Note: the PDK is modified. The flow below ran on ASAP7 with modified .lib files, in which the cells' delays, pin capacitances and power were randomly rescaled. The results are therefore not those of the original ASAP7. The other PDK files (.lef, .gds, wire RC) are unchanged.

--- src/rtl/alu_pkg.sv ---
// Shared opcode set and legal parameter ranges for the pipelined ALU.
package alu_pkg;

    typedef enum logic [2:0] {
        OP_PASS = 3'd0,
        OP_ADD  = 3'd1,
        OP_SUB  = 3'd2,
        OP_MUL  = 3'd3,
        OP_AND  = 3'd4,
        OP_OR   = 3'd5,
        OP_XOR  = 3'd6,
        OP_SHR  = 3'd7
    } alu_op_e;

    localparam int WIDTH_MIN = 2;
    localparam int WIDTH_MAX = 32;
    localparam int DEPTH_MIN = 1;
    localparam int DEPTH_MAX = 4;

endpackage

--- src/rtl/alu_pipe_stage.sv ---
// One stallable pipeline slot: valid + data register, holds while itself valid and downstream holds.
module alu_pipe_stage #(
    parameter int DW = 8
) (
    input  logic          clk,
    input  logic          rst,
    input  logic          in_vld,
    input  logic [DW-1:0] in_data,
    input  logic          next_hold,
    output logic          vld,
    output logic [DW-1:0] data,
    output logic          hold
);

    assign hold = vld && next_hold;

    // Data only moves with a valid token, so the output stays stable across bubbles.
    always_ff @(posedge clk or posedge rst) begin
        if (rst) begin
            vld  <= 1'b0;
            data <= '0;
        end else if (!hold) begin
            vld <= in_vld;
            if (in_vld) begin
                data <= in_data;
            end
        end
    end

endmodule

--- src/rtl/alu_pipe.sv ---
// Pipelined push/stop ALU with per-stage stalls; define ALU_PIPE_SAT_EN for saturating ADD/SUB.
module alu_pipe
    import alu_pkg::*;
#(
    parameter int WIDTH = 8,
    parameter int DEPTH = 2
) (
    input  logic             clk,
    input  logic             rst,
    input  logic             pushin,
    output logic             stopout,
    input  logic [2:0]       ctl,
    input  logic [WIDTH-1:0] a,
    input  logic [WIDTH-1:0] b,
    input  logic             ci,
    output logic             pushout,
    input  logic             stopin,
    output logic [WIDTH-1:0] z,
    output logic [WIDTH-1:0] zh,
    output logic             cout,
    output logic             zf
);

    localparam int SW = $clog2(WIDTH);

    typedef struct packed {
        logic [WIDTH-1:0] z;
        logic [WIDTH-1:0] zh;
        logic             cout;
        logic             zf;
    } res_t;

    localparam int RW = $bits(res_t);

    if (WIDTH < WIDTH_MIN || WIDTH > WIDTH_MAX || DEPTH < DEPTH_MIN || DEPTH > DEPTH_MAX) begin : g_bad_param
        $error("alu_pipe: WIDTH or DEPTH out of legal range");
    end

    function automatic logic [WIDTH-1:0] sat_add(input logic [WIDTH-1:0] sum, input logic carry);
        return carry ? {WIDTH{1'b1}} : sum;
    endfunction

    function automatic logic [WIDTH-1:0] sat_sub(input logic [WIDTH-1:0] diff, input logic no_borrow);
        return no_borrow ? diff : {WIDTH{1'b0}};
    endfunction

    alu_op_e            op;
    logic [WIDTH:0]     add_w;
    logic [WIDTH:0]     sub_w;
    logic [2*WIDTH-1:0] prod_w;
    logic [WIDTH:0]     shr_w;
    logic [WIDTH-1:0]   z_c;
    logic [WIDTH-1:0]   zh_c;
    logic               cout_c;
    res_t               res_p0;

    assign op     = alu_op_e'(ctl);
    assign add_w  = {1'b0, a} + {1'b0, b} + {{WIDTH{1'b0}}, ci};
    assign sub_w  = {1'b0, a} + {1'b0, ~b} + {{WIDTH{1'b0}}, ci};
    assign prod_w = {{WIDTH{1'b0}}, a} * {{WIDTH{1'b0}}, b};
    // A guard bit below a catches the last bit shifted out; it is 0 for a zero shift.
    assign shr_w  = {a, 1'b0} >> b[SW-1:0];

    always_comb begin
        z_c    = '0;
        zh_c   = '0;
        cout_c = 1'b0;
        case (op)
            OP_PASS: z_c = a;
            OP_ADD: begin
`ifdef ALU_PIPE_SAT_EN
                z_c = sat_add(add_w[WIDTH-1:0], add_w[WIDTH]);
`else
                z_c = add_w[WIDTH-1:0];
`endif
                cout_c = add_w[WIDTH];
            end
            OP_SUB: begin
`ifdef ALU_PIPE_SAT_EN
                z_c = sat_sub(sub_w[WIDTH-1:0], sub_w[WIDTH]);
`else
                z_c = sub_w[WIDTH-1:0];
`endif
                cout_c = sub_w[WIDTH];
            end
            OP_MUL: begin
                z_c    = prod_w[WIDTH-1:0];
                zh_c   = prod_w[2*WIDTH-1:WIDTH];
                cout_c = prod_w[WIDTH];
            end
            OP_AND: z_c = a & b;
            OP_OR:  z_c = a | b;
            OP_XOR: z_c = a ^ b;
            OP_SHR: begin
                z_c    = shr_w[WIDTH:1];
                cout_c = shr_w[0];
            end
            default: z_c = a;
        endcase
    end

    // Compute result captured into stage 0
    assign res_p0 = '{z: z_c, zh: zh_c, cout: cout_c, zf: (z_c == '0)};

    logic [DEPTH-1:0] vld;
    logic [DEPTH-1:0] hold;
    res_t             data [DEPTH];

    for (genvar i = 0; i < DEPTH; i++) begin : g_stage
        logic          in_vld;
        logic [RW-1:0] in_data;
        logic          next_hold;

        if (i == 0) begin : g_first
            assign in_vld  = pushin;
            assign in_data = res_p0;
        end else begin : g_next
            assign in_vld  = vld[i-1];
            assign in_data = data[i-1];
        end

        if (i == DEPTH - 1) begin : g_last
            assign next_hold = stopin;
        end else begin : g_inner
            assign next_hold = hold[i+1];
        end

        alu_pipe_stage #(.DW(RW)) u_stage (
            .clk       (clk),
            .rst       (rst),
            .in_vld    (in_vld),
            .in_data   (in_data),
            .next_hold (next_hold),
            .vld       (vld[i]),
            .data      (data[i]),
            .hold      (hold[i])
        );
    end

    // Output stage
    assign stopout = hold[0];
    assign pushout = vld[DEPTH-1];
    assign z       = data[DEPTH-1].z;
    assign zh      = data[DEPTH-1].zh;
    assign cout    = data[DEPTH-1].cout;
    assign zf      = data[DEPTH-1].zf;

endmodule

--- config.mk ---
export PLATFORM = asap7
export DESIGN_NAME = alu_pipe
export DESIGN_NICKNAME = d
export VERILOG_FILES = /design/src/rtl/alu_pkg.sv /design/src/rtl/alu_pipe_stage.sv /design/src/rtl/alu_pipe.sv
export SDC_FILE = /design/constraint.sdc
export NUM_CORES = 1
export LEC_CHECK = 0
export ABC_CLOCK_PERIOD_IN_PS = 3900
export CORE_UTILIZATION = 50
export CORNER = WC
export CTS_CLUSTER_SIZE = 28
export DETAILED_ROUTE_END_ITERATION = 8
export DONT_BUFFER_PORTS = 1
export HOLD_SLACK_MARGIN = 6.0
export PLACE_DENSITY_LB_ADDON = 0.05
export SLEW_MARGIN = 20
export SYNTH_ARGS = -nofsm -noshare
export SYNTH_HDL_FRONTEND = slang
export SYNTH_HIERARCHICAL = 1
export SYNTH_MINIMUM_KEEP_SIZE = 0
export SYNTH_SLANG_ARGS = --single-unit
export TNS_END_PERCENT = 100
export WC_NLDM_LIB_FILES = /design/modified/asap7sc7p5t_AO_RVT_SS_nldm_211120.lib /design/modified/asap7sc7p5t_INVBUF_RVT_SS_nldm_220122.lib /design/modified/asap7sc7p5t_OA_RVT_SS_nldm_211120.lib /design/modified/asap7sc7p5t_SIMPLE_RVT_SS_nldm_211120.lib /design/modified/asap7sc7p5t_SEQ_RVT_SS_nldm_220123.lib
--- constraint.sdc ---
# times in ps, capacitances in fF
create_clock -name clk -period 3900 [get_ports clk]
set_input_delay 1170 -clock clk [delete_from_list [all_inputs] [get_ports clk]]
set_output_delay 1170 -clock clk [all_outputs]
set_load 2 [all_outputs]
--- asap7_excerpts/config.mk ---
# Excerpt of asap7/config.mk
# The design's config.mk overrides what is set with ?=.
export DONT_USE_CELLS          = *x1p*_ASAP7* *xp*_ASAP7*
export DONT_USE_CELLS          += SDF* ICG*
export MIN_ROUTING_LAYER       ?= M2
export MIN_CLK_ROUTING_LAYER   ?= M4
export MAX_ROUTING_LAYER       ?= M7
--- asap7_excerpts/tech.lef ---
# Excerpt of asap7/lef/asap7_tech_1x_201209.lef
LAYER M1
  TYPE ROUTING ;
  DIRECTION VERTICAL ;
  PITCH 0.036 ;
  WIDTH 0.018 ;
END M1
LAYER M2
  TYPE ROUTING ;
  DIRECTION HORIZONTAL ;
  WIDTH 0.018 ;
  PITCH 0.045 0.036 ;
END M2
LAYER M3
  TYPE ROUTING ;
  DIRECTION VERTICAL ;
  PITCH 0.036 ;
  WIDTH 0.018 ;
END M3
LAYER M4
  TYPE ROUTING ;
  DIRECTION HORIZONTAL ;
  PITCH 0.048 ;
  WIDTH 0.024 ;
END M4
LAYER M5
  TYPE ROUTING ;
  DIRECTION VERTICAL ;
  PITCH 0.048 ;
  WIDTH 0.024 ;
END M5
LAYER M6
  TYPE ROUTING ;
  DIRECTION HORIZONTAL ;
  PITCH 0.064 ;
  WIDTH 0.032 ;
END M6
LAYER M7
  TYPE ROUTING ;
  DIRECTION VERTICAL ;
  PITCH 0.064 ;
  WIDTH 0.032 ;
  TYPE ROUTING ;
  DIRECTION VERTICAL ;
END M7
# Excerpt of asap7/lef/asap7sc7p5t_28_R_1x_220121a.lef
SITE asap7sc7p5t
  CLASS CORE ;
  SIZE 0.054 BY 0.270 ;
END asap7sc7p5t
--- asap7_excerpts/setRC.tcl ---
# Excerpt of asap7/setRC.tcl
# kohm/um and fF/um, for estimates until the routed wires are extracted.
set_layer_rc -layer M2 -resistance 4.62311E-02 -capacitance 1.84542E-01
set_layer_rc -layer M3 -resistance 3.63251E-02 -capacitance 1.53955E-01
set_layer_rc -layer M4 -resistance 2.03083E-02 -capacitance 1.89434E-01
set_layer_rc -layer M5 -resistance 1.93005E-02 -capacitance 1.71593E-01
set_layer_rc -layer M6 -resistance 1.18619E-02 -capacitance 1.76146E-01
set_layer_rc -layer M7 -resistance 1.25311E-02 -capacitance 1.47030E-01
set_wire_rc -signal -resistance 3.23151E-02 -capacitance 1.73323E-01
set_wire_rc -clock -resistance 5.13971E-02 -capacitance 1.44549E-01
--- asap7_excerpts/modified/cells.lib ---
/* modified .lib (not the original values) */
/* Excerpt of the modified library that the flow read. It holds, for a selection of cell families,
   the type with the most total area after synthesis. Some cells of the worst setup path after
   synthesis are included. Delay tables are given for some arcs of that path, cut to the rows and
   columns near its slews and loads. Of an arc's conditions, only those that set its delay on the
   path are kept. The other tables are samples, cut to their first index points. Units and nominal
   conditions, the same in each file, are given once. Other cells, attributes and tables are
   omitted. */
/* /design/modified/asap7sc7p5t_AO_RVT_SS_nldm_211120.lib (modified) */
library (asap7sc7p5t_AO_RVT_SS_nldm_211120) {
  delay_model : table_lookup;
  capacitive_load_unit (1,ff);
  leakage_power_unit : "1pW";
  time_unit : "1ps";
  voltage_unit : "1V";
  nom_voltage : 0.63;
  lu_table_template (delay_template_7x7_x1) {
    variable_1 : input_net_transition;
    variable_2 : total_output_net_capacitance;
  }
  cell (AO22x2_ASAP7_75t_R) {
    area : 0.1458;
    pin (Y) {
      direction : output;
      function : "(A1 * A2) + (B1 * B2)";
      timing () {
        related_pin : "B2";
        timing_sense : positive_unate;
        timing_type : combinational;
        when : "(!A1 * A2 * B1)";
        cell_fall (delay_template_7x7_x1) {
          index_1 ("20, 40");
          index_2 ("1.44, 2.88");
          values ( \
            "59.2494, 66.771", \
            "67.9587, 75.4811" \
          );
        }
      }
    }
    pin (A1) {
      direction : input;
      capacitance : 0.371959;
      rise_capacitance : 0.371959;
      fall_capacitance : 0.370755;
    }
    pin (A2) {
      direction : input;
      capacitance : 0.408263;
      rise_capacitance : 0.405421;
      fall_capacitance : 0.408263;
    }
    pin (B1) {
      direction : input;
      capacitance : 0.39841;
      rise_capacitance : 0.39841;
      fall_capacitance : 0.393418;
    }
    pin (B2) {
      direction : input;
      capacitance : 0.429374;
      rise_capacitance : 0.429374;
      fall_capacitance : 0.429153;
    }
  }
  cell (AOI21x1_ASAP7_75t_R) {
    area : 0.11664;
    leakage_power () {
      value : 1447.02;
    }
    pin (Y) {
      direction : output;
      function : "(!A1 * !B) + (!A2 * !B)";
    }
    pin (A1) {
      direction : input;
      capacitance : 0.813265;
      rise_capacitance : 0.80644;
      fall_capacitance : 0.813265;
    }
    pin (A2) {
      direction : input;
      capacitance : 0.699428;
      rise_capacitance : 0.699428;
      fall_capacitance : 0.697651;
    }
    pin (B) {
      direction : input;
      capacitance : 0.842417;
      rise_capacitance : 0.842417;
      fall_capacitance : 0.84075;
    }
  }
}
/* /design/modified/asap7sc7p5t_INVBUF_RVT_SS_nldm_220122.lib (modified) */
library (asap7sc7p5t_INVBUF_RVT_SS_nldm_211120) {
  lu_table_template (delay_template_7x7_x1) {
    variable_1 : input_net_transition;
    variable_2 : total_output_net_capacitance;
  }
  power_lut_template (power_template_7x7_x1) {
    variable_1 : input_transition_time;
    variable_2 : total_output_net_capacitance;
  }
  cell (BUFx2_ASAP7_75t_R) {
    area : 0.0729;
    leakage_power () {
      value : 1263.55;
    }
    pin (Y) {
      direction : output;
      function : "A";
    }
    pin (A) {
      direction : input;
      capacitance : 0.46598;
      rise_capacitance : 0.46598;
      fall_capacitance : 0.465865;
    }
  }
  cell (BUFx6f_ASAP7_75t_R) {
    area : 0.1458;
    pin (Y) {
      direction : output;
      function : "A";
      timing () {
        related_pin : "A";
        timing_sense : positive_unate;
        timing_type : combinational;
        cell_rise (delay_template_7x7_x1) {
          index_1 ("10, 20, 40, 80");
          index_2 ("2.88, 5.76");
          values ( \
            "34.7749, 40.7459", \
            "40.44, 46.2621", \
            "50.6529, 56.438", \
            "65.043, 71.1295" \
          );
        }
      }
    }
    pin (A) {
      direction : input;
      capacitance : 1.0297;
      rise_capacitance : 1.0297;
      fall_capacitance : 1.02858;
    }
  }
  cell (INVx1_ASAP7_75t_R) {
    area : 0.04374;
    leakage_power () {
      value : 388.937;
    }
    pin (Y) {
      direction : output;
      function : "!A";
      timing () {
        related_pin : "A";
        timing_sense : negative_unate;
        timing_type : combinational;
        cell_rise (delay_template_7x7_x1) {
          index_1 ("20, 40, 80");
          index_2 ("1.44, 2.88, 5.76");
          values ( \
            "20.2291, 29.6088, 48.1804", \
            "27.0945, 37.2749, 55.9003", \
            "36.3615, 50.4232, 71.2439" \
          );
        }
      }
      internal_power () {
        related_pin : "A";
        rise_power (power_template_7x7_x1) {
          index_1 ("5, 10");
          index_2 ("0.72, 1.44");
          values ( \
            "0.048898, 0.0496528", \
            "0.0475002, 0.0485761" \
          );
        }
      }
    }
    pin (A) {
      direction : input;
      capacitance : 0.555615;
      rise_capacitance : 0.555615;
      fall_capacitance : 0.554988;
    }
  }
}
/* /design/modified/asap7sc7p5t_OA_RVT_SS_nldm_211120.lib (modified) */
library (asap7sc7p5t_OA_RVT_SS_nldm_211120) {
  lu_table_template (delay_template_7x7_x1) {
    variable_1 : input_net_transition;
    variable_2 : total_output_net_capacitance;
  }
  cell (OA211x2_ASAP7_75t_R) {
    area : 0.11664;
    leakage_power () {
      value : 1571.3;
    }
    pin (Y) {
      direction : output;
      function : "(A1 * B * C) + (A2 * B * C)";
    }
    pin (A1) {
      direction : input;
      capacitance : 0.466094;
      rise_capacitance : 0.463556;
      fall_capacitance : 0.466094;
    }
    pin (A2) {
      direction : input;
      capacitance : 0.495845;
      rise_capacitance : 0.495845;
      fall_capacitance : 0.495382;
    }
    pin (B) {
      direction : input;
      capacitance : 0.37589;
      rise_capacitance : 0.37589;
      fall_capacitance : 0.370733;
    }
    pin (C) {
      direction : input;
      capacitance : 0.386411;
      rise_capacitance : 0.386411;
      fall_capacitance : 0.379317;
    }
  }
  cell (OA21x2_ASAP7_75t_R) {
    area : 0.10206;
    pin (Y) {
      direction : output;
      function : "(A1 * B) + (A2 * B)";
      timing () {
        related_pin : "B";
        timing_sense : positive_unate;
        timing_type : combinational;
        when : "(A1 * !A2)";
        cell_fall (delay_template_7x7_x1) {
          index_1 ("40, 80");
          index_2 ("1.44, 2.88");
          values ( \
            "70.1584, 78.6816", \
            "89.3538, 98.3917" \
          );
        }
      }
    }
    pin (A1) {
      direction : input;
      capacitance : 0.528395;
      rise_capacitance : 0.523581;
      fall_capacitance : 0.528395;
    }
    pin (A2) {
      direction : input;
      capacitance : 0.559212;
      rise_capacitance : 0.559212;
      fall_capacitance : 0.558409;
    }
    pin (B) {
      direction : input;
      capacitance : 0.547556;
      rise_capacitance : 0.547556;
      fall_capacitance : 0.541313;
    }
  }
}
/* /design/modified/asap7sc7p5t_SIMPLE_RVT_SS_nldm_211120.lib (modified) */
library (asap7sc7p5t_SIMPLE_RVT_SS_nldm_211120) {
  lu_table_template (delay_template_7x7_x1) {
    variable_1 : input_net_transition;
    variable_2 : total_output_net_capacitance;
  }
  power_lut_template (power_template_7x7_x1) {
    variable_1 : input_transition_time;
    variable_2 : total_output_net_capacitance;
  }
  cell (AND2x2_ASAP7_75t_R) {
    area : 0.08748;
    leakage_power () {
      value : 1084.06;
    }
    pin (Y) {
      direction : output;
      function : "(A * B)";
      timing () {
        related_pin : "B";
        timing_sense : positive_unate;
        timing_type : combinational;
        cell_fall (delay_template_7x7_x1) {
          index_1 ("20, 40, 80, 160");
          index_2 ("1.44, 2.88, 5.76");
          values ( \
            "37.4165, 42.6344, 51.4903", \
            "45.4099, 50.5322, 59.2877", \
            "57.7768, 63.3696, 72.4824", \
            "74.7369, 80.7552, 90.3953" \
          );
        }
      }
    }
    pin (A) {
      direction : input;
      capacitance : 0.51462;
      rise_capacitance : 0.51462;
      fall_capacitance : 0.502727;
    }
    pin (B) {
      direction : input;
      capacitance : 0.563946;
      rise_capacitance : 0.563371;
      fall_capacitance : 0.563946;
    }
  }
  cell (FAx1_ASAP7_75t_R) {
    area : 0.20412;
    leakage_power () {
      value : 1896.89;
    }
    pin (CON) {
      direction : output;
      function : "(!A * !B) + (!A * !CI) + (!B * !CI)";
      timing () {
        related_pin : "B";
        timing_sense : negative_unate;
        timing_type : combinational;
        when : "(!A * CI)";
        cell_rise (delay_template_7x7_x1) {
          index_1 ("20, 40, 80, 160");
          index_2 ("0.72, 1.44, 2.88");
          values ( \
            "62.4297, 79.3712, 112.895", \
            "73.0458, 89.9772, 123.032", \
            "92.8889, 112.265, 145.247", \
            "119.194, 144.955, 187.146" \
          );
        }
      }
      internal_power () {
        related_pin : "CI";
        when : "(!A * B)";
        rise_power (power_template_7x7_x1) {
          index_1 ("5, 10");
          index_2 ("0.72, 1.44, 2.88");
          values ( \
            "0.10334, 0.103707, 0.104192", \
            "0.10271, 0.103345, 0.103951" \
          );
        }
      }
    }
    pin (SN) {
      direction : output;
      function : "(A * B * !CI) + (A * !B * CI) + (!A * B * CI) + (!A * !B * !CI)";
    }
    pin (A) {
      direction : input;
      capacitance : 1.86638;
      rise_capacitance : 1.86638;
      fall_capacitance : 1.86271;
    }
    pin (B) {
      direction : input;
      capacitance : 2.04214;
      rise_capacitance : 2.04101;
      fall_capacitance : 2.04214;
    }
    pin (CI) {
      direction : input;
      capacitance : 1.54967;
      rise_capacitance : 1.54457;
      fall_capacitance : 1.54967;
    }
  }
  cell (NAND2x1_ASAP7_75t_R) {
    area : 0.08748;
    leakage_power () {
      value : 683.333;
    }
    pin (Y) {
      direction : output;
      function : "(!A) + (!B)";
      timing () {
        related_pin : "A";
        timing_sense : negative_unate;
        timing_type : combinational;
        cell_rise (delay_template_7x7_x1) {
          index_1 ("5, 10");
          index_2 ("0.72, 1.44");
          values ( \
            "20.9837, 27.6374", \
            "23.2886, 29.9994" \
          );
        }
      }
    }
    pin (A) {
      direction : input;
      capacitance : 0.82316;
      rise_capacitance : 0.82316;
      fall_capacitance : 0.794254;
    }
    pin (B) {
      direction : input;
      capacitance : 0.822755;
      rise_capacitance : 0.822673;
      fall_capacitance : 0.822755;
    }
  }
  cell (NOR2x1_ASAP7_75t_R) {
    area : 0.08748;
    leakage_power () {
      value : 689.79;
    }
    pin (Y) {
      direction : output;
      function : "(!A * !B)";
      timing () {
        related_pin : "A";
        timing_sense : negative_unate;
        timing_type : combinational;
        cell_rise (delay_template_7x7_x1) {
          index_1 ("5, 10");
          index_2 ("0.72, 1.44");
          values ( \
            "16.5942, 22.1278", \
            "18.5364, 24.1111" \
          );
        }
      }
    }
    pin (A) {
      direction : input;
      capacitance : 1.03423;
      rise_capacitance : 1.0044;
      fall_capacitance : 1.03423;
    }
    pin (B) {
      direction : input;
      capacitance : 1.05122;
      rise_capacitance : 1.05122;
      fall_capacitance : 1.04932;
    }
  }
  cell (OR3x1_ASAP7_75t_R) {
    area : 0.08748;
    leakage_power () {
      value : 504.731;
    }
    pin (Y) {
      direction : output;
      function : "(A) + (B) + (C)";
    }
    pin (A) {
      direction : input;
      capacitance : 0.554671;
      rise_capacitance : 0.554671;
      fall_capacitance : 0.553923;
    }
    pin (B) {
      direction : input;
      capacitance : 0.516012;
      rise_capacitance : 0.509352;
      fall_capacitance : 0.516012;
    }
    pin (C) {
      direction : input;
      capacitance : 0.516538;
      rise_capacitance : 0.507515;
      fall_capacitance : 0.516538;
    }
  }
  cell (OR4x1_ASAP7_75t_R) {
    area : 0.10206;
    pin (Y) {
      direction : output;
      function : "(A) + (B) + (C) + (D)";
      timing () {
        related_pin : "B";
        timing_sense : positive_unate;
        timing_type : combinational;
        cell_fall (delay_template_7x7_x1) {
          index_1 ("20, 40");
          index_2 ("0.72, 1.44");
          values ( \
            "66.9329, 74.4587", \
            "71.6931, 79.2045" \
          );
        }
      }
    }
    pin (A) {
      direction : input;
      capacitance : 0.559528;
      rise_capacitance : 0.559528;
      fall_capacitance : 0.556682;
    }
    pin (B) {
      direction : input;
      capacitance : 0.514979;
      rise_capacitance : 0.508516;
      fall_capacitance : 0.514979;
    }
    pin (C) {
      direction : input;
      capacitance : 0.510912;
      rise_capacitance : 0.502926;
      fall_capacitance : 0.510912;
    }
    pin (D) {
      direction : input;
      capacitance : 0.530195;
      rise_capacitance : 0.520444;
      fall_capacitance : 0.530195;
    }
  }
  cell (TIEHIx1_ASAP7_75t_R) {
    area : 0.04374;
    leakage_power () {
      value : 0.519119;
    }
    pin (H) {
      direction : output;
      function : "1";
    }
  }
  cell (XNOR2x2_ASAP7_75t_R) {
    area : 0.16038;
    leakage_power () {
      value : 2722.37;
    }
    pin (Y) {
      direction : output;
      function : "(A * B) + (!A * !B)";
      timing () {
        related_pin : "B";
        timing_sense : negative_unate;
        timing_type : combinational;
        when : "!A";
        cell_rise (delay_template_7x7_x1) {
          index_1 ("10, 20, 40, 80");
          index_2 ("1.44, 2.88");
          values ( \
            "76.6824, 85.848", \
            "81.8666, 91.018", \
            "91.7093, 100.876", \
            "105.372, 114.513" \
          );
        }
      }
    }
    pin (A) {
      direction : input;
      capacitance : 1.01045;
      rise_capacitance : 1.00954;
      fall_capacitance : 1.01045;
    }
    pin (B) {
      direction : input;
      capacitance : 0.961846;
      rise_capacitance : 0.961846;
      fall_capacitance : 0.866486;
    }
  }
}
/* /design/modified/asap7sc7p5t_SEQ_RVT_SS_nldm_220123.lib (modified) */
library (asap7sc7p5t_SEQ_RVT_SS_nldm_220123) {
  lu_table_template (delay_template_7x7) {
    variable_1 : input_net_transition;
    variable_2 : total_output_net_capacitance;
  }
  power_lut_template (passive_power_template_7x1) {
    variable_1 : input_transition_time;
  }
  cell (DFFASRHQNx1_ASAP7_75t_R) {
    area : 0.37908;
    leakage_power () {
      value : 2682.94;
    }
    pin (QN) {
      direction : output;
      function : "IQN";
      timing () {
        related_pin : "CLK";
        timing_sense : non_unate;
        timing_type : rising_edge;
        cell_rise (delay_template_7x7) {
          index_1 ("5, 10");
          index_2 ("0.72, 1.44, 2.88");
          values ( \
            "110.1, 121.971, 141.656", \
            "112.79, 124.682, 144.361" \
          );
        }
      }
    }
    pin (CLK) {
      direction : input;
      capacitance : 0.425302;
      rise_capacitance : 0.425302;
      fall_capacitance : 0.424728;
      internal_power () {
        when : "(!D * !RESETN * !SETN * !QN)";
        rise_power (passive_power_template_7x1) {
          index_1 ("5, 10");
          values ( \
            "0.127361, 0.126418" \
          );
        }
      }
    }
    pin (D) {
      direction : input;
      capacitance : 0.517255;
      rise_capacitance : 0.517255;
      fall_capacitance : 0.511259;
    }
    pin (RESETN) {
      direction : input;
      capacitance : 0.689944;
      rise_capacitance : 0.689944;
      fall_capacitance : 0.687045;
    }
    pin (SETN) {
      direction : input;
      capacitance : 1.00588;
      rise_capacitance : 1.00588;
      fall_capacitance : 1.00538;
    }
    ff (IQN,IQNN) {
      clear : "!SETN";
      clocked_on : "CLK";
      next_state : "!D";
      preset : "!RESETN";
    }
  }
}
The following results are with the modified .lib, not the original.
* Yosys cells after proc, flatten, opt, wreduce, memory -nomap -nowiden
Cells that the tools add are included.
** Word-level totals
- Input port bits :: 24
- Latch bits :: 0
- RAM bits :: 0
- Bits in read-only memories :: 0
- Output and inout port bits :: 20
- Memories :: 0
- Word-level logic and storage cells :: 32
- Register bits after elaboration :: 38
** Operators by class
- Reductions and logical operators :: 6
- $add $sub $neg :: 4
- Multiplexer cells :: 3
- Multiply operators :: 1
- Divide/modulo/power cells :: 0
- Order comparisons :: 0
- Shift operators :: 1
- Bitwise operators :: 6
- Equality and inequality tests :: 7
** Operators with widths (number)
- $pmux 8 s8 :: 1
- $add 8x8->9 :: 2
- $add 9x1->9 :: 2
- $mul 8x8->16 :: 1
- $eq 3x3->1 const B :: 4
- $shr 9x3->9 :: 1
- $and 8x8->8 :: 1
- $logic_not 8->1 :: 1
- $mux 8 :: 1
- $not 8->8 :: 1
- $or 8x8->8 :: 1
- $xor 8x8->8 :: 1
- $eq 3x2->1 const B :: 2
- $pmux 1 s4 :: 1
- $reduce_and 2->1 :: 2
- $eq 3x1->1 const B :: 1
- $logic_not 3->1 :: 1
- $logic_and 1x1->1 :: 2
- $not 1->1 :: 2

* Logic depth before layout (Yosys ltp)
- Word-level depth :: 5
- Depth in mapped cells :: 21
- Gate-level depth less buffers :: 21

* By module
Netlist, hierarchy kept.
** By module, submodules not included
- alu_pipe :: cells each 465, area an instance 50.243 um2, seq. area each 0.000 um2, times used 1
- alu_pipe_stage :: cells each 105, area an instance 14.230 um2, seq. area each 7.203 um2, times used 2

* Worst setup path before layout
OpenSTA, ideal clock, no wires.
- Kind :: input-to-reg
- Start :: input b[7]
- End :: register g_stage[0].u_stage.data[7]
- Arrival time :: 2856.6 ps
- Slack :: 979.1 ps
- Required time :: 3835.7 ps
- Buffers on the path :: 3
- Cell stages on the path :: 21
- Path through :: BUFx2 > BUFx2 > AND2x2 > XNOR2x2 > XNOR2x2 > FAx1 > INVx1 > FAx1 > INVx1 > FAx1 > OA222x2 > OA21x2 > OR4x1 > AO22x2 > OAI21x1 > AO21x1 > OA211x2 > BUFx6f > INVx1 > OA211x2 > AOI21x1
** On the way
- Word-level cells in the longest chain between the ends :: 2
** RTL lines
- start: declaration :: RTL line alu_pipe.sv:14 : input logic [WIDTH-1:0] b,
- $mul 8x8->16 :: RTL line alu_pipe.sv:60 : assign prod_w = {{WIDTH{1'b0}}, a} * {{WIDTH{1'b0}}, b};
- $mux 8 :: RTL line alu_pipe.sv:68 : case (op)
- named net g_stage[0].in_data[7] :: RTL line alu_pipe.sv:111 : logic [RW-1:0] in_data;
- end signal: assignment :: RTL line alu_pipe_stage.sv:25 : data <= in_data;
- end: declaration :: RTL line alu_pipe_stage.sv:11 : output logic [DW-1:0] data,
The timed path passes the listed nets, and every way through them passes these cells.
A chain may end at the register's enable or synchronous reset.

* Worst setup path in the final report
- Start :: input b[7]
- End :: register g_stage[0].u_stage.data[7]
** On the way
- Word-level cells in the longest chain between the ends :: 2
** RTL lines (RTL line)
- $mul 8x8->16 :: alu_pipe.sv:60
- $mux 8 :: alu_pipe.sv:68
No other way between the ends.

* The excerpt's cells in the synthesized netlist
** Cells by type
- DFFASRHQNx1 :: number 38, area 14.405 um2
- FAx1 :: number 44, area 8.981 um2
- INVx1 :: number 144, area 6.299 um2
- OA211x2 :: number 53, area 6.182 um2
- XNOR2x2 :: number 38, area 6.094 um2
- AND2x2 :: number 68, area 5.949 um2
- AOI21x1 :: number 42, area 4.899 um2
- NAND2x1 :: number 34, area 2.974 um2
- BUFx2 :: number 37, area 2.697 um2
- BUFx6f :: number 9, area 1.312 um2
- NOR2x1 :: number 13, area 1.137 um2
- OA21x2 :: number 11, area 1.123 um2
- OR3x1 :: number 10, area 0.875 um2
- OR4x1 :: number 5, area 0.510 um2
- AO22x2 :: number 1, area 0.146 um2
- TIEHIx1 :: number 2, area 0.087 um2
- types not in the excerpt (25) :: number 126, area 15.032 um2
- all cells :: number 675, area 78.703 um2

* Cell delays on the worst setup path before layout
OpenSTA, ideal clock, no wires.
** Start of the path
- Kind :: input-to-reg
- Input arrival :: 1170.0 ps
** Arcs
- BUFx2 :: arc A->Y, edge in and out fall->fall, slew at the input 0.0 ps, fanout 7, load 3.93 fF, arc delay 52.0 ps, output arrival 1222.0 ps
- BUFx2 :: arc A->Y, edge in and out fall->fall, slew at the input 41.6 ps, fanout 10, load 7.16 fF, arc delay 87.5 ps, output arrival 1309.6 ps
- AND2x2 :: arc B->Y, edge in and out fall->fall, slew at the input 65.9 ps, fanout 2, load 1.84 fF, arc delay 54.9 ps, output arrival 1364.5 ps
- XNOR2x2 :: arc B->Y, edge in and out fall->rise, slew at the input 21.1 ps, fanout 1, load 0.96 fF, arc delay 79.4 ps, output arrival 1443.9 ps
- XNOR2x2 :: arc B->Y, edge in and out rise->fall, slew at the input 29.0 ps, fanout 1, load 2.04 fF, arc delay 106.3 ps, output arrival 1550.2 ps
- FAx1 :: arc B->CON, edge in and out fall->rise, slew at the input 38.4 ps, fanout 1, load 0.56 fF, arc delay 68.3 ps, output arrival 1618.5 ps
- FAx1 :: arc CON->SN, edge in and out rise->fall, slew at the input 94.7 ps, fanout 1, load 0.55 fF, arc delay 56.4 ps, output arrival 1674.9 ps
- INVx1 :: arc A->Y, edge in and out fall->rise, slew at the input 67.5 ps, fanout 1, load 2.04 fF, arc delay 38.8 ps, output arrival 1713.7 ps
- FAx1 :: arc B->CON, edge in and out rise->fall, slew at the input 47.1 ps, fanout 1, load 0.55 fF, arc delay 60.5 ps, output arrival 1774.2 ps
- FAx1 :: arc CON->SN, edge in and out fall->rise, slew at the input 64.3 ps, fanout 1, load 0.56 fF, arc delay 54.5 ps, output arrival 1828.7 ps
- INVx1 :: arc A->Y, edge in and out rise->fall, slew at the input 95.8 ps, fanout 1, load 2.04 fF, arc delay 40.2 ps, output arrival 1868.9 ps
- FAx1 :: arc B->CON, edge in and out fall->rise, slew at the input 43.2 ps, fanout 4, load 2.66 fF, arc delay 119.8 ps, output arrival 1988.7 ps
- FAx1 :: arc CON->SN, edge in and out rise->fall, slew at the input 190.1 ps, fanout 5, load 3.09 fF, arc delay 140.9 ps, output arrival 2129.6 ps
- OA222x2 :: arc B1->Y, edge in and out fall->fall, slew at the input 181.2 ps, fanout 1, load 0.54 fF, arc delay 158.6 ps, output arrival 2288.3 ps
- OA21x2 :: arc B->Y, edge in and out fall->fall, slew at the input 41.6 ps, fanout 2, load 1.03 fF, arc delay 68.5 ps, output arrival 2356.8 ps
- OR4x1 :: arc B->Y, edge in and out fall->fall, slew at the input 30.1 ps, fanout 2, load 1.01 fF, arc delay 72.3 ps, output arrival 2429.1 ps
- AO22x2 :: arc B2->Y, edge in and out fall->fall, slew at the input 30.7 ps, fanout 3, load 2.46 fF, arc delay 69.2 ps, output arrival 2498.3 ps
- OAI21x1 :: arc A2->Y, edge in and out fall->rise, slew at the input 36.8 ps, fanout 2, load 1.02 fF, arc delay 46.1 ps, output arrival 2544.5 ps
- AO21x1 :: arc A2->Y, edge in and out rise->rise, slew at the input 65.7 ps, fanout 1, load 0.38 fF, arc delay 51.9 ps, output arrival 2596.4 ps
- OA211x2 :: arc B->Y, edge in and out rise->rise, slew at the input 20.2 ps, fanout 1, load 1.03 fF, arc delay 77.2 ps, output arrival 2673.6 ps
- BUFx6f :: arc A->Y, edge in and out rise->rise, slew at the input 38.3 ps, fanout 1, load 0.56 fF, arc delay 45.1 ps, output arrival 2718.7 ps
- INVx1 :: arc A->Y, edge in and out rise->fall, slew at the input 13.9 ps, fanout 1, load 0.37 fF, arc delay 9.6 ps, output arrival 2728.4 ps
- OA211x2 :: arc B->Y, edge in and out fall->fall, slew at the input 8.2 ps, fanout 1, load 0.84 fF, arc delay 96.2 ps, output arrival 2824.6 ps
- AOI21x1 :: arc B->Y, edge in and out fall->rise, slew at the input 40.3 ps, fanout 1, load 0.52 fF, arc delay 32.0 ps, output arrival 2856.6 ps
** At the end point
- Arrival time :: 2856.6 ps
- Required time :: 3835.7 ps
- Slack :: 979.1 ps

The following results are with the modified .lib, not the original.
==> metrics.yaml <==
run_status:
  outcome: "completed"
grt:
  grt_pass1_wl_um: 2520
  grt_overflow_total: 0
  grt_max_degree: 23
  grtUsageTotal_pct: 9.11
  grt_pass1_vias: 5122
floorplanning:
  die_w_um: 14.5
  start_util_pct: 50.8
  ios: 44
  die_area_sq_um: 212
  row_count: 46
  dieHeight_um: 14.5
  core_area_sq_um: 155
logic_synthesis:
  synth_cell_types: 41
  synth_ff_type: "DFFASRHQNx1"
  yosysWarnings: 34
  ys_ff_latch: 38
  yosysSeqAreaShare_pct: 18.3
  syn-cell-area_sq_um: 78.7
  async_flop_share_pct: 100
  avgSynthCellArea_sq_um: 0.117
  synth_cells: 675
placed_design:
  io_buffer_count: 0
  gp_congestion: 0.567
  dpl_worst_slack_ps: 1105
  place_hpwl_um: 1270
timing:
  setup_tns_ps: 0
  rsz0062_at_grt: "no"
  maxSlewHeadroom_pct: 29.6
  final-max-slew-violation-count: 0
  tightest_slew_ps: 225
  min_period_over_period_pct: 68.0
  finalHoldViolations: 0
  max_freq_ghz: 0.377
  setup_viol: 0
  fin_crit_ps: 2650
  finClkSkew_ps: 6.52
  worst_slack_ps: 1250
layout:
  syn2layout_area_growth_pct: 3.00
  layout_common_cells: "INVx1, AND2x2, OA211x2"
  final_common_cell: "INVx1"
  drive_gt1_share_pct: 36.4
  fin_util_pct: 52.3
  nNetsFinal: 758
  num_antenna_cells: 0
clock_network:
  clkLatencyLatePin_ps: 127
  cts_tree: "built"
  cts_resized: 0
  htree_num_levels: 2
  cts_root_buffer: "BUFx4"
  cts_buffers: 5
  cts_num_sinks: 38
  post_cts.repair.setup_buffers: 0
  clockBufferDepth: 2
  clk_pin_slew_ps: 46
  postCtsHoldBufs: 0
pwr:
  p_leak_nw: 491
  power.density_mw_per_mm2: 552
  vdd_drop_max_uv: 201
  totalPowerFinal_uw: 44.8
route:
  drt_iter0_markers: 145
  drtAntennaViolNets: 0
  wirelength_um: 1530
  via_per_inst: 6.89
  wl_per_cell_um: 1.96
  drcViolationCount: 0
  drtPass1Iterations: 4
  dr_total_vias: 5390
setup_path:
  crit_slowest_cell: "FAx1"
  worstPathArrival_ps: 2730
  crit_required_ps: 3979
  startpoint_type: "input port"
  slowest_delay_ps: 228
  worstPathCellList: "AND2x2 > XNOR2x2 > XNOR2x2 > FAx1 > INVx1 > FAx1 > INVx1 > FAx1 > BUFx2 > BUFx2 > BUFx2 > OA211x2 > OR4x1 > AO22x2 > OAI21x1 > AO21x1 > OA211x2 > INVx1 > OA211x2 > AOI21x1"
  cp-end-kind: "flop"
  cp_max_fo: 16
  path_class: "input port to flop"
run:
  drv_cap: 0
worst_hold_path:
  hold_class: "flop to flop"
==> state kept, by name, summed over array words and instances (netlist names) <==
register	flops
g_stage.u_stage/vld	2
g_stage.u_stage/data	36
==> cell usage after synthesis (2+ instances only) <==
| cell | instances | area [sq um] |
|---|---|---|
| AND2x2 | 68 | 5.95 |
| AND3x1 | 8 | 0.700 |
| AND4x1 | 7 | 0.714 |
| AO21x1 | 23 | 2.01 |
| AO221x1 | 4 | 0.583 |
| AO22x1 | 2 | 0.262 |
| AO32x1 | 6 | 0.700 |
| AOI21x1 | 42 | 4.90 |
| BUFx2 | 37 | 2.70 |
| BUFx3 | 5 | 0.437 |
| BUFx6f | 9 | 1.31 |
| DFFASRHQNx1 | 38 | 14.4 |
| FAx1 | 44 | 8.98 |
| INVx1 | 144 | 6.30 |
| INVx4 | 2 | 0.175 |
| MAJx2 | 17 | 2.23 |
| NAND2x1 | 34 | 2.97 |
| NOR2x1 | 13 | 1.14 |
| NOR3x1 | 3 | 0.481 |
| OA211x2 | 53 | 6.18 |
| OA21x2 | 11 | 1.12 |
| OA222x2 | 3 | 0.525 |
| OA22x2 | 4 | 0.583 |
| OAI21x1 | 10 | 1.17 |
| OAI22x1 | 2 | 0.292 |
| OR2x2 | 8 | 0.700 |
| OR3x1 | 10 | 0.875 |
| OR4x1 | 5 | 0.510 |
| TIEHIx1 | 2 | 0.0875 |
| XNOR2x1 | 2 | 0.350 |
| XNOR2x2 | 38 | 6.09 |
| XOR2x2 | 12 | 1.92 |
==> cell type report <==
| class | instances | area [sq um] |
|---|---|---|
| Fill cell | 892 | 73.9 |
| Inverter | 147 | 6.55 |
| Tap cell | 92 | 2.68 |
| Timing Repair Buffer | 23 | 1.88 |
| Multi-Input combinational cell | 437 | 53.2 |
| Clock buffer | 7 | 0.656 |
| Sequential cell | 38 | 14.4 |
| Tie cell | 38 | 1.66 |
==> worst max-delay path: cells and delay by family <==
kind / cells / cell delay, ps
compound gates: 7 / 479
xor+xnor: 2 / 186
simple gates: 2 / 116
fa+ha+maj: 3 / 481
buf+inv: 6 / 292
==> path summary, 6_finish.rpt <==
kind	cells past startpoint	startpoint	to	slack, ps
setup / recovery	20	b[7]	g_stage[0].u_stage/data[7]	1250
hold / removal	1	g_stage[1].u_stage/data[13]	g_stage[1].u_stage/data[13]	122
setup reg to reg	5	g_stage[0].u_stage/vld	g_stage[1].u_stage/data[10]	3280
hold reg to reg	1	g_stage[1].u_stage/data[13]	g_stage[1].u_stage/data[13]	122
max in group asynchronous	3	rst	g_stage[1].u_stage/data[17]	2724
min in group asynchronous	1	rst	g_stage[1].u_stage/data[11]	996
==> through the flow <==
stage / cells / hold WS (ps) / area, sq um
after floorplan: 711 / 120 / 80.3
after global placement: 760 / 124 / 79.2
after detailed placement: 769 / 125 / 79.9
after CTS: 776 / 125 / 80.5
after global routing: 782 / 126 / 81.1
final: 782 / 122 / 81.1
==> where the power goes <==
group / leakage, nW / switching, mW / internal, mW / total (mW)
registers: 65.3 / 0.00127 / 0.00643 / 0.00777
clock network: 6.79 / 0.00254 / 0.00186 / 0.00441
logic: 419 / 0.0181 / 0.0141 / 0.0326
total: 491 / 0.0219 / 0.0223 / 0.0448
==> cells by family (layout without fill, tap and decap cells) <==
group / count (synthesis) / after routing / share of synthesized area [%]
buffers and inverters: 198 / 177 / 13.9
and+or+nand+nor: 158 / 158 / 18.1
other: 2 / 38 / 0.111
AOI/OAI and AO/OA: 166 / 166 / 24.6
DFF: 38 / 38 / 18.3
adders and majority gates: 61 / 61 / 14.2
xor gates and xnor gates: 52 / 52 / 10.6
==> layer usage <==
| metal | global-route usage, % | vias up | routed length [um] |
|---|---|---|---|
| M7 | 0 | - | 0 |
| M6 | 0 | 0 | 0 |
| M5 | 1.49 | 0 | 20 |
| M4 | 2.33 | 22 | 130 |
| M3 | 20.8 | 229 | 840 |
| M2 | 19.1 | 3081 | 540 |
| M1 | - | 2058 | - |
Note: power is estimated with default switching activity, not from simulation.
